$ cat src/rtl/xillybus_pkg.sv
// Shared definitions for the Xillybus read-stream multiplexer: trailer layout and FSM states.
package xillybus_pkg;

    localparam logic [7:0] TRL_MARK      = 8'hCE;
    localparam int         TRL_MARK_LSB  = 24;
    localparam int         TRL_TRUNC_BIT = 23;
    localparam int         TRL_CH_LSB    = 16;
    localparam int         TRL_CNT_LSB   = 0;

    typedef enum logic [1:0] {
        ST_IDLE,
        ST_PASS,
        ST_TRAIL,
        ST_EOF
    } state_e;

    function automatic logic [31:0] make_trailer(input logic        trunc,
                                                 input logic [6:0]  ch,
                                                 input logic [15:0] cnt);
        logic [31:0] t;
        t                        = '0;
        t[TRL_MARK_LSB +: 8]     = TRL_MARK;
        t[TRL_TRUNC_BIT]         = trunc;
        t[TRL_CH_LSB +: 7]       = ch;
        t[TRL_CNT_LSB +: 16]     = cnt;
        return t;
    endfunction

endpackage

$ cat src/rtl/xillybus_rd_fifo.sv
// Synchronous FIFO with standard (registered, latency-1) read port and a synchronous flush.
module xillybus_rd_fifo
    import xillybus_pkg::*;
#(
    parameter int DW = 32,
    parameter int AW = 4
) (
    input  logic          clk,
    input  logic          rst_n,
    input  logic          flush,
    input  logic          wr_en,
    input  logic [DW-1:0] wr_data,
    input  logic          rd_en,
    output logic [DW-1:0] rd_data,
    output logic          full,
    output logic          empty
);

    logic [DW-1:0] mem_q [2**AW];
    logic [AW:0]   wr_ptr_q, wr_ptr_d;
    logic [AW:0]   rd_ptr_q, rd_ptr_d;
    logic [DW-1:0] rd_data_q, rd_data_d;
    logic          do_wr, do_rd;

    assign empty   = (wr_ptr_q == rd_ptr_q);
    assign full    = (wr_ptr_q[AW] != rd_ptr_q[AW]) && (wr_ptr_q[AW-1:0] == rd_ptr_q[AW-1:0]);
    assign rd_data = rd_data_q;

    // NOTE: every output of this block gets a default first, so no path can infer a latch.
    always_comb begin
        do_wr     = wr_en && !full && !flush;
        do_rd     = rd_en && !empty && !flush;
        wr_ptr_d  = wr_ptr_q;
        rd_ptr_d  = rd_ptr_q;
        rd_data_d = rd_data_q;
        if (flush) begin
            wr_ptr_d = '0;
            rd_ptr_d = '0;
        end else begin
            if (do_wr) wr_ptr_d = wr_ptr_q + (AW+1)'(1);
            if (do_rd) begin
                rd_ptr_d  = rd_ptr_q + (AW+1)'(1);
                rd_data_d = mem_q[rd_ptr_q[AW-1:0]];
            end
        end
    end

    // NOTE: state flops use non-blocking assignment so all of them sample pre-edge values.
    always_ff @(posedge clk or negedge rst_n) begin
        if (!rst_n) begin
            wr_ptr_q  <= '0;
            rd_ptr_q  <= '0;
            rd_data_q <= '0;
        end else begin
            wr_ptr_q  <= wr_ptr_d;
            rd_ptr_q  <= rd_ptr_d;
            rd_data_q <= rd_data_d;
        end
    end

    // NOTE: storage is not reset; the pointers alone decide which entries are live.
    always_ff @(posedge clk) begin
        if (do_wr) mem_q[wr_ptr_q[AW-1:0]] <= wr_data;
    end

endmodule

$ cat src/rtl/xillybus_rd_mux.sv
// Round-robin packet multiplexer onto one Xillybus read stream, with per-packet trailer and eof.
module xillybus_rd_mux
    import xillybus_pkg::*;
#(
    parameter int NCH     = 4,
    parameter int DW      = 32,
    parameter int FIFO_AW = 4,
    parameter int MAX_PKT = 1024
) (
    input  logic              bus_clk,
    input  logic              trn_reset_n,
    input  logic [NCH*DW-1:0] ch_data,
    input  logic [NCH-1:0]    ch_valid,
    input  logic [NCH-1:0]    ch_last,
    output logic [NCH-1:0]    ch_ready,
    input  logic              eof_req,
    input  logic              user_r_rden,
    output logic [DW-1:0]     user_r_data,
    output logic              user_r_empty,
    output logic              user_r_eof,
    input  logic              user_r_open,
    output logic [31:0]       drop_cnt
);

    localparam int CW = (NCH > 1) ? $clog2(NCH) : 1;

    state_e        state_q, state_d;
    logic [CW-1:0] gnt_q, gnt_d, cand_gnt, idx;
    logic [15:0]   cnt_q, cnt_d;
    logic [16:0]   cnt_inc;
    logic          trunc_q, trunc_d;
    logic          eof_q, eof_d;
    logic [31:0]   drop_cnt_q, drop_cnt_d;
    logic          fifo_wr, fifo_full, fifo_empty, flush;
    logic [DW-1:0] fifo_wdata;
    logic [DW-1:0] data_arr [NCH];

    for (genvar g = 0; g < NCH; g++) begin : g_unpack
        assign data_arr[g] = ch_data[g*DW +: DW];
    end

    // Scan downward so the nearest valid channel after the last grant wins.
    always_comb begin
        cand_gnt = gnt_q;
        idx      = '0;
        for (int k = NCH; k >= 1; k--) begin
            idx = CW'((int'(gnt_q) + k) % NCH);
            if (ch_valid[idx]) cand_gnt = idx;
        end
    end

    assign cnt_inc = {1'b0, cnt_q} + 17'd1;

    always_comb begin
        state_d    = state_q;
        gnt_d      = gnt_q;
        cnt_d      = cnt_q;
        trunc_d    = trunc_q;
        drop_cnt_d = drop_cnt_q;
        ch_ready   = '0;
        fifo_wr    = 1'b0;
        fifo_wdata = data_arr[gnt_q];
        flush      = 1'b0;
        if (!user_r_open) begin
            // Host closed: swallow everything and forget any packet in flight.
            flush    = 1'b1;
            state_d  = ST_IDLE;
            cnt_d    = '0;
            ch_ready = '1;
            for (int i = 0; i < NCH; i++) drop_cnt_d = drop_cnt_d + {31'd0, ch_valid[i]};
        end else begin
            unique case (state_q)
                ST_IDLE: begin
                    if (|ch_valid) begin
                        gnt_d   = cand_gnt;
                        state_d = ST_PASS;
                    end else if (eof_req && fifo_empty) begin
                        state_d = ST_EOF;
                    end
                end
                ST_PASS: begin
                    ch_ready[gnt_q] = !fifo_full;
                    if (ch_valid[gnt_q] && !fifo_full) begin
                        fifo_wr = 1'b1;
                        cnt_d   = cnt_inc[15:0];
                        if (ch_last[gnt_q] || cnt_inc == 17'(MAX_PKT)) begin
                            state_d = ST_TRAIL;
                            trunc_d = !ch_last[gnt_q];
                        end
                    end
                end
                ST_TRAIL: begin
                    if (!fifo_full) begin
                        fifo_wr    = 1'b1;
                        fifo_wdata = DW'(make_trailer(trunc_q, 7'(gnt_q), cnt_q));
                        cnt_d      = '0;
                        state_d    = ST_IDLE;
                    end
                end
                ST_EOF: begin
                    if (!eof_req) state_d = ST_IDLE;
                end
                default: state_d = ST_IDLE;
            endcase
        end
        eof_d = (state_d == ST_EOF);
    end

    always_ff @(posedge bus_clk or negedge trn_reset_n) begin
        if (!trn_reset_n) begin
            state_q    <= ST_IDLE;
            gnt_q      <= CW'(NCH - 1);
            cnt_q      <= '0;
            trunc_q    <= 1'b0;
            eof_q      <= 1'b0;
            drop_cnt_q <= '0;
        end else begin
            state_q    <= state_d;
            gnt_q      <= gnt_d;
            cnt_q      <= cnt_d;
            trunc_q    <= trunc_d;
            eof_q      <= eof_d;
            drop_cnt_q <= drop_cnt_d;
        end
    end

    xillybus_rd_fifo #(
        .DW (DW),
        .AW (FIFO_AW)
    ) u_fifo (
        .clk     (bus_clk),
        .rst_n   (trn_reset_n),
        .flush   (flush),
        .wr_en   (fifo_wr),
        .wr_data (fifo_wdata),
        .rd_en   (user_r_rden),
        .rd_data (user_r_data),
        .full    (fifo_full),
        .empty   (fifo_empty)
    );

    assign user_r_empty = fifo_empty;
    assign user_r_eof   = eof_q;
    assign drop_cnt     = drop_cnt_q;

endmodule

$ cat config.mk
export PLATFORM = ihp-sg13g2
export DESIGN_NAME = xillybus_rd_mux
export DESIGN_NICKNAME = d
export VERILOG_FILES = /design/src/rtl/xillybus_pkg.sv /design/src/rtl/xillybus_rd_fifo.sv /design/src/rtl/xillybus_rd_mux.sv
export SDC_FILE = /design/constraint.sdc
export NUM_CORES = 1
export LEC_CHECK = 0
export BUFFER_PORTS_ARGS = -buffer_cell sg13g2_buf_2
export CORE_MARGIN = 24
export CORE_UTILIZATION = 50
export DETAILED_ROUTE_END_ITERATION = 7
export PLACE_DENSITY = 0.71
export SLEW_MARGIN = 0
export SYNTH_ARGS = -nofsm -noshare
export SYNTH_HDL_FRONTEND = slang
export SYNTH_SLANG_ARGS = --single-unit
$ cat constraint.sdc
create_clock -name bus_clk -period 1.4 [get_ports bus_clk]
set_input_delay 0.07 -clock bus_clk [delete_from_list [all_inputs] [get_ports bus_clk]]
set_output_delay 0.07 -clock bus_clk [all_outputs]
set_load 0.02 [all_outputs]
### After elaboration in Yosys (flattened, before gate mapping)

Memories as Yosys holds them, arrays and structs flattened. A register that Yosys moved wholly into a read port is not among the register bits.
Index checks and enable logic that the tools add are counted.
W data, S select, Z words.

* register bits after elaboration: 64
* RAM bits: 512
* input port bits: 141
* output and inout bits: 70
* word-level logic and storage cells: 110
* memories kept: 1

Memory list
* u_fifo.mem_q: depth 16, bits a word 32, read ports 1, clocked after Yosys merged registers in 1, write ports 1, RTL line xillybus_rd_fifo.sv:19 `logic [DW-1:0] mem_q [2**AW];`

* add/sub/neg operators: 11
* order comparisons: 7
* equal/unequal tests: 13
* muxes and demuxes: 48
* bitwise operators: 2
* reductions and logical operators: 20

Operator list (count)
* $mux W32: 5
* $add A32 B1 Y32: 4
* $bmux W32 S2: 1
* $mux W16: 3
* $pmux W16 S2: 1
* $mux W2: 11
* $mux W5: 4
* $add A16 B1 Y17 const B: 1
* $eq A17 B11 Y1 const B: 1
* $lt A2 B3 Y1 const B: 5
* $bmux W1 S2: 6
* $mux W1: 12
* $add A5 B1 Y5 const B: 2
* $logic_and A1 B1 Y1: 8
* $mux W4: 2
* $pmux W2 S4: 1
* $reduce_and A4 Y1: 2
* $eq A2 B2 Y1 const B: 3
* $ne A3 B3 Y1 const B: 2
* $eq A5 B5 Y1: 1
* $add A2 B1 Y2 const B: 2
* $add A2 B2 Y2 const B: 2
* $and A4 B4 Y4: 1
* $eq A4 B4 Y1: 1
* other kinds (16): 20

### Logic depth before layout (Yosys ltp)

Gate-level depths: netlist of the first run.

* depth after elaboration: 11
* mapped depth: 11
* mapped depth without buffers: 5

### Cells and area by module

From an unflattened synthesis of the first run, not the netlist that was laid out.

* cells, all modules: 2042
* area, all modules: 54269.9 sq um

By module, submodules not included
* xillybus_rd_fifo: times used 1, cells an instance 1596, area each 46604.2 sq um, sequential area each 27139.8 sq um
* xillybus_rd_mux: times used 1, cells an instance 446, area each 7665.7 sq um, sequential area each 2645.4 sq um

### Worst setup path after synthesis of the first run

OpenSTA, ideal clock, no wires.

* kind: register to register
* from: reg gnt_q[0]
* to: mem u_fifo.mem_q[2][13]
* setup time: 0.118 ns
* data arrival time: 1.343 ns
* required time: 1.282 ns
* setup slack: -0.060 ns
* stages on the path, launching flop included: 11
* path buffers: 5
* period minus slack after synthesis: 1.460 ns
* path through: dfrbpq_1 > buf_8 > mux4_1 > nand2_2 > a221oi_1 > buf_8 > buf_16 > nand3_1 > buf_4 > buf_16 > mux2_1

* word-level cells in the longest chain between the ends: 10
* elaborated cells on any way between the ends: 17
* those cells by class: 13 x mux; 1 x bitwise; 3 x reduce/logical

RTL lines
* from (decl): RTL line xillybus_rd_mux.sv:28 `logic [CW-1:0] gnt_q, gnt_d, cand_gnt, idx;`
* from (signal assigned): RTL line xillybus_rd_mux.sv:112 `gnt_q <= CW'(NCH - 1);`
* from (signal assigned): RTL line xillybus_rd_mux.sv:119 `gnt_q <= gnt_d;`
* $bmux W1 S2: RTL line xillybus_rd_mux.sv:83 `if (ch_valid[gnt_q] && !fifo_full) begin`
* $mux W1 (implied by the code): RTL line xillybus_rd_mux.sv:83
* $logic_and A1 B1 Y1: RTL line xillybus_rd_mux.sv:83
* $mux W1: RTL line xillybus_rd_mux.sv:83
* $pmux W1 S2: RTL line xillybus_rd_mux.sv:72 `unique case (state_q)`
* $mux W1: RTL line xillybus_rd_mux.sv:64 `if (!user_r_open) begin`
* $logic_and A1 B1 Y1 (2 in a row): RTL line xillybus_rd_fifo.sv:31 `do_wr = wr_en && !full && !flush;`
* $mux W1: RTL line xillybus_rd_fifo.sv:63 `if (do_wr) mem_q[wr_ptr_q[AW-1:0]] <= wr_data;`
* $mux W1 (implied by the code): RTL line xillybus_rd_fifo.sv:63
* to (decl): RTL line xillybus_rd_fifo.sv:19

Parallel ways exist; a longest one is shown, timed or not. The select of a mux whose other input is x is not followed.

### Worst setup path in the final report of the first run

* from: reg gnt_q[0]
* to: mem u_fifo.mem_q[12][2]

Same word-level chain as after synthesis.

==> key figures, run 1 <==
Global routing
  – GRT Resource Usage Total: 10.33%
  – Gr ovfl total: 0
  – Number of global-route vias before repair: 21339
  – First-pass GRT wire length: approximately 170000 um
  – Largest net degree at the start of global routing: 17
  – Initial antenna violation count: 0

Hold path
  – Hold WC Path Type: primary input to flip-flop
  – Min-Delay Endpoint: trunc_q
  – Hold Crit Start: ch_last[1]
  – Worst Hold Depth: 3

Die
  – Core ar.: 0.1075 mm^2
  – Die area: between 0.1 and 0.15 mm^2
  – Die Wd: 379.1 um
  – Starting Density: between 50% and 60%
  – # rows: 86
  – Die height: 379.1 um
  – Tapcells: 0
  – Num ports: approximately 210

Synthesis
  – #FFs+latches synth: a little over 600
  – Yosys top cell area share: a little over half
  – Mapped Avg Cell Area: 25.76 um^2
  – Synth unique cells: 35
  – Syn Std Cell Area: approximately 0.055 mm^2
  – Yosys warnings: 1
  – Dominant cell type by area after synthesis: dfrbpq_1
  – Most common cell in the synthesized netlist: dfrbpq_1
  – Top cells by area, synth: dfrbpq_1 (54%), mux2_1 (18%), mux4_1 (11%)
  – Sequential element share of the synthesized area: a little over half
  – Mapped Cells: between 2000 and 2500
  – Synth cell count leaders: dfrbpq_1 (608), mux2_1 (555), mux4_1 (153)
  – Ys flop type: dfrbpq_1

Setup path
  – Setup slack on the worst flop-to-flop path: -270 ps
  – Kind of critical path: flip-flop to flip-flop
  – R2R Path End: u_fifo.mem_q[12][2]
  – R2R cell count: 11
  – Setup crit end kind: flip-flop
  – R2r startpoint: gnt_q[0]
  – WP data arrival: roughly 1900 ps
  – Worst-path maximum fanout: 8
  – Startpoint Class: flip-flop
  – Worst Path Required: ~1600 ps

Outcome
  – Status: finished with violations
  – Failing checks: fanout limit, setup timing

Cells and area
  – Ant. Diodes: 0
  – Share of layout cells above drive strength 1: roughly 23%
  – Area growth syn-to-layout: 29.00%
  – FILL cells: between 4000 and 5000
  – Final nets: between 3000 and 4000
  – Non-filler instance count after layout: 3193

Clock tree
  – Clk sinks: ~610
  – TritonCTS clock tree: done
  – Inserted Clock Buffers: 93
  – H-Tree Level Count: 4
  – Root Buffer: buf_16
  – CTS max path bufs: 3
  – Worst-path clk slew: approximately 30 ps
  – Clk Latency, worst-skew pair: 340 ps

Timing
  – Min Hold Slack: 89.47 ps
  – Final Skew: around 13 ps
  – Count of final setup violators: 515
  – Min Tclk post-route: 1665 ps
  – RSZ-0062 raised after global routing: true
  – Total Neg Setup Slack: -83690 ps
  – Max_slew headroom: 88.48%
  – Worst slew pin tran: roughly 290 ps
  – Final Max Slew Viols: 0
  – Max-fanout violation count: 1
  – Final period util: 118.9%
  – Final hold vios: 0
  – Setup ws final: -265.3 ps
  – Highest Clock Rate: ~600 MHz

Route
  – 1st-pass router iterations: 5
  – Routed Antenna Nets: 0
  – Via count: between 20000 and 25000
  – Drt total wl: 117100 um
  – Drt first-iter violations: 1028
  – DRC Markers: 0
  – WL/cell: between 30 and 40 um
  – Vias per cell: roughly 6.3

Placed design
  – Pre-CTS setup slack: -299.9 ps
  – DP Cell Count: 3034
  – Hpwl dp: about 87000 um
  – Buffers on Ports: 210
  – GP Congestion: between 0.5 and 0.6

Pwr
  – Peak supply drop: about 0.020 V
  – Power Dens Cells: ~800 mW/mm^2
  – Leak pwr: a little under 3 uW
  – Pwr Total: 55840 uW

Flow run
  – Max-cap violation count: 0
[worst max-delay path, cell delays in order, from the launching register on]
cell and delay, ps:
dfrbpq_2 180, mux4_1 250, nand2_2 80, a221oi_1 160, buf_2 160, buf_8 90
nand4_1 80, buf_2 150, buf_8 100, buf_16 80, buf_1 80, mux2_1 140
[registers in the layout, summed over array words and instances, names as in the netlist]
name,flops
cnt_q,16
u_fifo.wr_ptr_q,5
gnt_q,2
u_fifo.rd_ptr_q,5
user_r_eof,1
state_q,2
drop_cnt,32
trunc_q,1
u_fifo.rd_data,32
u_fifo.mem_q,512
[what timing repair did]
item | 4_1_cts | 5_1_grt
hold buffers | 2 | 0
pin swaps | 18 | 28
endpoints found under the setup margin | 556 | 576
setup buffers | 31 | 42
gates resized for setup | 190 | 172
hold endpoints to repair | 6 | 0
[cell families (layout without fill, tap and decap cells)]
group | Yosys count | count (layout) | share of synthesized area, %
AOI/OAI and AO/OA | 208 | 208 | 4.075
other | 1 | 512 | 0.01324
buffers and inverters | 295 | 850 | 6.943
DFF | 608 | 608 | 54.35
muxes | 708 | 708 | 29.01
and+or+nand+nor | 257 | 257 | 4.275
xor gates and xnor gates | 50 | 50 | 1.324
[power by group]
| group | total (uW) | switching, uW | internal (uW) |
|---|---|---|---|
| logic | 13700 | 6060 | 7640 |
| registers | 26900 | 748 | 26100 |
| clock network | 15300 | 5210 | 10100 |
| total | 55800 | 12000 | 43800 |
[metal layers]
layer	global-route usage (%)	wire [um]	up-vias
Metal5	0	14	-
Metal3	17.25	52950	421
Metal2	24.64	61400	9512
Metal4	0.1202	2712	4
Metal1	-	-	10075
[stage by stage]
| step | utilization, % | cell area, um^2 |
|---|---|---|
| after floorplan | - | 58510 |
| after global placement | 58.41 | 62800 |
| after detailed placement | 58.41 | 62800 |
| after CTS | 64.22 | 69040 |
| after global routing | 65.76 | 70690 |
| final | 65.76 | 70690 |
[layout by cell type (no fill, tap or decap), types with 4 or more instances in the layout]
cell	instances
a21o_1	35
a21oi_1	26
a21oi_2	26
a221oi_1	21
a22oi_1	57
and2_1	14
and3_1	4
and4_1	9
buf_1	163
buf_16	169
buf_2	293
buf_4	53
buf_8	138
dfrbpq_1	600
dfrbpq_2	8
inv_1	32
mux2_1	548
mux2_2	7
mux4_1	153
nand2_1	34
nand2_2	14
nand2b_1	20
nand3_1	33
nand4_1	33
nor2_1	45
nor2b_1	9
nor2b_2	4
nor3_1	10
o21ai_1	42
or2_1	10
tiehi	512
xnor2_1	44
xor2_1	6
[cell type report]
| class | instances | area, um^2 | area share (%) |
|---|---|---|---|
| Multi-Input combinational cell | 1223 | 21440 | 30.33 |
| Timing Repair Buffer | 721 | 11160 | 15.79 |
| Clock buffer | 97 | 4400 | 6.224 |
| Tie cell | 512 | 3716 | 5.256 |
| Sequential cell | 608 | 29800 | 42.15 |
| Inverter | 32 | 174.2 | 0.2464 |
[worst max-delay path by stage]
stage                                   from                  end  slack [ps]
after detailed placement  u_fifo.rd_ptr_q[0]   u_fifo.rd_data[26]        -300
after global placement    u_fifo.rd_ptr_q[0]   u_fifo.rd_data[26]        -310
after CTS                           gnt_q[0]   u_fifo.mem_q[3][8]        -220
after floorplan                     gnt_q[0]  u_fifo.mem_q[2][13]         -50
final                               gnt_q[0]  u_fifo.mem_q[12][2]        -270
after global routing                gnt_q[0]  u_fifo.mem_q[0][22]        -330
Note: power is estimated with default switching activity, not from simulation.
==> inputs of run 2 (changes only) <==
- ABC_AREA: unset -> 1
==> key figures, run 2 <==
Timing
  – Final Max Slew Viols: 0 (unchanged)
  – Min Tclk post-route: 1904 ps (+238.8 ps)
  – RSZ-0062 raised after global routing: true
  – Setup ws final: -504.1 ps (-238.8 ps)
  – Count of final setup violators: 581 (+13%)
  – Worst slew pin tran: 312.4 ps (+23.45 ps)
  – Final Skew: 25.41 ps (+12.90 ps)
  – Highest Clock Rate: 525.2 MHz (-13%)
  – Final period util: 136.0% (+17 points)
  – Max_slew headroom: 87.54% (-0.94 points)
  – Max-fanout violation count: 1 (unchanged)
  – Final hold vios: 0 (unchanged)

Setup path
  – Kind of critical path: flip-flop to flip-flop
  – WP data arrival: 2110 ps (+220 ps)
  – CP top delay family: simple AND/OR/NAND/NOR gates
  – CP cell instances: xor2_1 -> nor4_2 -> nand2_2 -> inv_2 -> nor2_2 -> nand3_1 -> inv_4 -> nor2_2 -> nor3_2 -> and2_2 -> buf_8 -> buf_16 -> buf_1 -> buf_8 -> o21ai_1
  – CP max stage cell: nor4_2
  – Startpoint Class: flip-flop
  – Critical path buffer and inverter count: 6 (unchanged)
  – Setup crit end kind: flip-flop
  – Worst path max stage delay: 260 ps (about the same)
  – Worst-path maximum fanout: 8 (unchanged)
  – Worst Path Required: 1610 ps (about the same)

Cells and area
  – Share of layout cells above drive strength 1: 26.50% (+3.9 points)
  – Max reg flops: 512 (unchanged)
  – Ant. Diodes: 0 (unchanged)
  – Leading cell type in the layout, fill and taps excluded: dfrbpq_1
  – FILL cells: 4278 (-5.9%)
  – Area of the multi-input gates: 0.02050 mm^2 (-4.4%)
  – FF/Latch Area: 0.02981 mm^2 (about the same)
  – Most frequent cells in the layout: dfrbpq_1 (592), tiehi (512), o21ai_1 (445)
  – Area growth syn-to-layout: 41.60%
  – Final nets: 4445 (+33%)
  – Non-filler instance count after layout: 4306 (+35%)

Synthesis
  – Syn Std Cell Area: 0.05396 mm^2 (-1.5%)
  – Mapped Avg Cell Area: 17.90 um^2 (-31%)
  – Top cells by area, synth: dfrbpq_1 (55%), mux2_1 (10%), o21ai_1 (7.5%)
  – Most common cell in the synthesized netlist: dfrbpq_1
  – Mapped Cells: 3015 (+42%)
  – Ys flop type: dfrbpq_1
  – Yosys warnings: 1 (unchanged)
  – #FFs+latches synth: 608 (unchanged)
  – Synth cell count leaders: dfrbpq_1 (608), o21ai_1 (445), nand2_1 (333)
  – Synth unique cells: 38 (+8.6%)
  – Yosys top cell area share: 55.20% (+0.84 points)
  – Sequential element share of the synthesized area: 55.20% (+0.84 points)
  – Dominant cell type by area after synthesis: dfrbpq_1

Clock tree
  – Worst-path clk slew: 30 ps (about the same)
  – TritonCTS clock tree: done
  – Inserted Clock Buffers: 93 (unchanged)
  – CTS max path bufs: 3 (unchanged)
  – Clk Latency, worst-skew pair: 350 ps (about the same)
  – Clk sinks: 608 (unchanged)
  – Root Buffer: buf_16
  – H-Tree Level Count: 4 (unchanged)

Flow run
  – Max-cap violation count: 0 (unchanged)

Route
  – Routed Antenna Nets: 0 (unchanged)
  – WL/cell: 31.69 um (-14%)
  – DRC Markers: 0 (unchanged)
  – Drt first-iter violations: 1782 (+73%)
  – 1st-pass router iterations: 5 (unchanged)
  – Vias per cell: 5.977 (-4.6%)
  – Drt total wl: 136500 um (+17%)
  – Via count: 25735 (+29%)

Die
  – Tapcells: 0 (unchanged)
  – Die area: 0.1418 mm^2 (-1.3%)
  – Core ar.: 0.1067 mm^2 (-0.73%)
  – Die Wd: 376.5 um (-0.67%)
  – Num ports: 211 (unchanged)
  – Starting Density: 50.56% (-0.41 points)
  – Die height: 376.5 um (-0.67%)
  – # rows: 86 (unchanged)

Pwr
  – Leak pwr: 2.709 uW (-8.5%)
  – Power Dens Cells: 815.3 mW/mm^2 (+3.2%)
  – Peak supply drop: 0.01079 V (-45%)

Outcome
  – Failing checks: fanout limit, setup timing
  – Status: finished with violations

Placed design
  – Hpwl dp: 94230 um (+8.8%)
  – Pre-CTS setup slack: -441.1 ps (-141.2 ps)
  – Buffers on Ports: 210 (unchanged)
  – GP Congestion: 0.5042 (-11%)
  – DP Cell Count: 4080 (+34%)

Global routing
  – Largest net degree at the start of global routing: 17 (unchanged)
  – First-pass GRT wire length: 185600 um (+9.1%)
  – Initial antenna violation count: 1 (+1)
  – Gr ovfl total: 0 (unchanged)
  – Number of global-route vias before repair: 24796 (+16%)
  – GRT Resource Usage Total: 11.24% (+0.91 points)

Hold path
  – Hold WC Path Type: primary input to flip-flop
## run 2: cell types whose count changed in the layout (fill, tap and decap cells not counted), moves of 47 or more
cell	change
a22oi_1	+53
mux4_1	-153
nand2_2	+183
mux2_1	-239
inv_1	+227
nor2_1	+134
buf_8	+97
o21ai_1	+403
nand2_1	+106
buf_16	+47
buf_1	+110
a21oi_1	+51
## run 2: power by group
part	switching (uW)	internal (uW)
registers	669	26100
logic	10600	9600
clock network	5290	10100
## run 2: path summary, 6_finish.rpt
kind                                    start                  end  slack (ps)  cells after the start
min in group asynchronous         trn_reset_n         drop_cnt[26]         370                      2
max in group asynchronous         trn_reset_n             gnt_q[0]         550                      4
min                                ch_last[1]              trunc_q          90                      4
min reg2reg                      drop_cnt[31]         drop_cnt[31]         280                      1
max                        u_fifo.rd_ptr_q[0]  u_fifo.mem_q[8][13]        -500                     15
max reg2reg                u_fifo.rd_ptr_q[0]  u_fifo.mem_q[8][13]        -500                     15
## run 2: stage by stage
stage / TNS (ps) / hold slack [ps] / utilization (%) / power, uW / instance area, um^2
finish: -199690 / 92.34 / 71.60 / 62310 / 76420
global route: -269270 / 7.938 / 71.60 / 64540 / 76420
CTS: -121570 / 28.98 / 67.33 / 60170 / 71870
detailed placement: -184100 / 268.9 / 61.73 / 44460 / 65890
global placement: -155230 / 269.3 / 61.73 / 44210 / 65890
floorplan: -89320 / 167.0 / - / 34940 / 59340
## run 2: routing by layer
| metal | global-route usage, % | wire (um) | vias to the layer above |
|---|---|---|---|
| Metal5 | 0 | 56 | - |
| Metal4 | 0.2452 | 8329 | 11 |
| Metal3 | 17.39 | 54960 | 1030 |
| Metal2 | 28.43 | 73120 | 11958 |
| Metal1 | - | - | 12736 |
## run 2: cell families (layout without fill, tap and decap cells)
logic type,count (synthesis),in the layout,synth area share (%)
buffers and inverters,567,1347,9.079
xor gates and xnor gates,28,28,0.7532
and+or+nand+nor,818,818,12.51
AOI/OAI and AO/OA,684,684,12.06
muxes,309,309,10.39
other,1,512,0.01345
DFF,608,608,55.20
## run 2: final cells by class
| type | count | share of cell area, % |
|---|---|---|
| sequential | 608 | 39.02 |
| inverter | 279 | 2.137 |
| multi-input combinational | 1839 | 26.83 |
| tie | 512 | 4.863 |
| timing repair buffer | 971 | 21.39 |
| clock buffer | 97 | 5.758 |
## run 2: worst reg2reg max path, delay by kind of cell (launching register included)
kind	cells	stage delay, ps
buf+inv	6	440
simple gates	7	910
flops	1	190
xor+xnor	1	130
compound gates	1	110
## run 2: what timing repair did
item	in CTS	in global routing
hold buffers	1	2
pin swaps	21	76
resized for setup	175	436
setup buffers	37	114
hold endpoints to repair	4	1
endpoints found under the setup margin	579	597
==> inputs of run 3 (changes only) <==
- CORE_ASPECT_RATIO: unset -> 0.9
==> key figures, run 3 (synthesis gave the netlist of run 2 again) <==
Outcome
  – Status: finished with violations
  – Failing checks: fanout limit, setup timing

Global routing
  – Largest net degree at the start of global routing: 17 (unchanged)
  – Number of global-route vias before repair: 25627 (+3.4%)
  – Gr ovfl total: 0 (unchanged)
  – GRT Resource Usage Total: 11.99% (+0.74 points)
  – First-pass GRT wire length: 197200 um (+6.2%)
  – Initial antenna violation count: 0 (-1)

Die
  – Die area: 0.1418 mm^2 (about the same)
  – # rows: 81 (-5.8%)
  – Core ar.: 0.1060 mm^2 (-0.72%)
  – Starting Density: 50.93% (+0.37 points)
  – Die Wd: 394.3 um (+4.7%)
  – Num ports: 211 (unchanged)
  – Tapcells: 0 (unchanged)
  – Die height: 359.7 um (-4.5%)

Route
  – Drt first-iter violations: 1643 (-7.8%)
  – Vias per cell: 5.994 (+0.30%)
  – Via count: 25500 (-0.91%)
  – Routed Antenna Nets: 0 (unchanged)
  – 1st-pass router iterations: 7 (+2)
  – WL/cell: 32.17 um (+1.5%)
  – DRC Markers: 0 (unchanged)
  – Drt total wl: 136800 um (+0.28%)

Pwr
  – Leak pwr: 2.709 uW (about the same)
  – Pwr Total: 61550 uW (-1.2%)
  – Power Dens Cells: 817.4 mW/mm^2 (+0.26%)
  – Peak supply drop: 0.01685 V (+56%)

Setup path
  – Setup crit end kind: flip-flop
  – R2R cell count: 13 (-2)
  – Setup slack on the worst flop-to-flop path: -500 ps (about the same)
  – Startpoint Class: flip-flop
  – R2r startpoint: gnt_q[0]
  – Worst Path Required: 1610 ps (about the same)
  – R2R Path End: u_fifo.mem_q[10][28]
  – Worst-path maximum fanout: 8 (unchanged)
  – WP data arrival: 2110 ps (about the same)
  – Kind of critical path: flip-flop to flip-flop

Flow run
  – Max-cap violation count: 0 (unchanged)

Timing
  – Count of final setup violators: 583 (+0.34%)
  – Final Skew: 7.658 ps (-17.76 ps)
  – RSZ-0062 raised after global routing: true
  – Final Max Slew Viols: 0 (unchanged)
  – Worst slew pin tran: 304.5 ps (-7.814 ps)
  – Final period util: 136.0% (about the same)
  – Highest Clock Rate: 525.1 MHz (about the same)
  – Min Hold Slack: 91.29 ps (-1.051 ps)
  – Max_slew headroom: 87.85% (+0.31 points)
  – Max-fanout violation count: 1 (unchanged)
  – Final hold vios: 0 (unchanged)
  – Min Tclk post-route: 1904 ps (+0.2760 ps)
  – Setup ws final: -504.3 ps (-0.2760 ps)

Hold path
  – Hold WC Path Type: primary input to flip-flop
  – Min-Delay Endpoint: trunc_q
  – Hold Crit Start: ch_last[0]
  – Worst Hold Depth: 4 (unchanged)

Cells and area
  – Area growth syn-to-layout: 39.53%
  – Share of layout cells above drive strength 1: 25.13% (-1.4 points)
  – Max reg flops: 512 (unchanged)
  – Most frequent cells in the layout: dfrbpq_1 (604), tiehi (512), o21ai_1 (445)
  – Final nets: 4393 (-1.2%)
  – FILL cells: 4287 (+0.21%)
  – Leading cell type in the layout, fill and taps excluded: dfrbpq_1
  – Ant. Diodes: 0 (unchanged)
  – FF/Latch Area: 0.02979 mm^2 (about the same)
  – Area of the multi-input gates: 0.02026 mm^2 (-1.2%)

Placed design
  – GP Congestion: 0.4897 (-2.9%)
  – Buffers on Ports: 210 (unchanged)
  – Pre-CTS setup slack: -428.6 ps (+12.51 ps)
  – Hpwl dp: 94420 um (+0.20%)

Clock tree
  – Inserted Clock Buffers: 93 (unchanged)
  – Clk Latency, worst-skew pair: 330 ps (-20 ps)
  – Worst-path clk slew: 30 ps (about the same)
  – TritonCTS clock tree: done
  – CTS max path bufs: 3 (unchanged)
  – H-Tree Level Count: 4 (unchanged)
  – Clk sinks: 608 (unchanged)
  – Root Buffer: buf_16
## run 3: worst max path at each step
stage | start | endpoint | slack, ps | cells after the start
2_1_floorplan | u_fifo.rd_ptr_q[0] | u_fifo.mem_q[12][23] | -250 | 16
3_5_place_dp | u_fifo.rd_ptr_q[0] | u_fifo.mem_q[11][9] | -430 | 13
3_3_place_gp | u_fifo.rd_ptr_q[0] | u_fifo.mem_q[3][8] | -380 | 13
6_report | gnt_q[0] | u_fifo.mem_q[10][28] | -500 | 13
5_1_grt | gnt_q[0] | u_fifo.mem_q[10][28] | -630 | 13
4_1_cts | gnt_q[0] | u_fifo.mem_q[8][31] | -290 | 14
## run 3: power breakdown
part           internal (uW)  switching (uW)  total, uW
Clock                  10100            5320      15400
Combinational           8980           10400      19400
Sequential             26100             668      26700
## run 3: critical path, cell delays in order (launching register included)
cell      delay (ps)
dfrbpq_2         210
o21ai_1          170
buf_1            110
o21ai_1          110
nor2_2            80
nand3_1          160
inv_4             50
nor2_2            60
buf_8             80
nor3_2           160
and2_2           210
buf_16           120
buf_16            90
mux2_1           150
## run 3: area by class of cell
class                   instances  share of cell area, %
flip-flops and latches        608                  39.57
multi-input cells            1839                  26.91
repair buffers                919                  20.62
clock buffers                  97                  5.843
tie cells                     512                  4.935
inverters                     279                  2.130
## run 3: repair_timing
item / CTS / global route
endpoints found under the hold margin: 2 / 0
pin swaps: 23 / 11
gates cloned: 0 / 0
gates resized for setup: 362 / 120
setup endpoints to repair: 589 / 603
setup buffers: 66 / 43
hold buffers: 2 / 0
## run 3: through the flow
stage | cell area (um^2) | utilization [%] | TNS (ps) | instances
after CTS | 74360 | 70.17 | -120900 | 4239
after floorplan | 59340 | - | -89320 | 3526
after global placement | 66030 | 62.32 | -160140 | 4075
after global routing | 75300 | 71.06 | -275830 | 4254
after detailed placement | 66030 | 62.32 | -187920 | 4075
final | 75300 | 71.06 | -215980 | 4254
## run 3: per-layer routing
metal	track usage (%)	part of all wire (%)	vias up	wire (um)
Metal5	0	0.024	-	33
Metal4	0.4998	5.9	9	8079
Metal3	18.42	41	1051	56740
Metal2	30.27	53	11837	71990
Metal1	-	-	12603	-
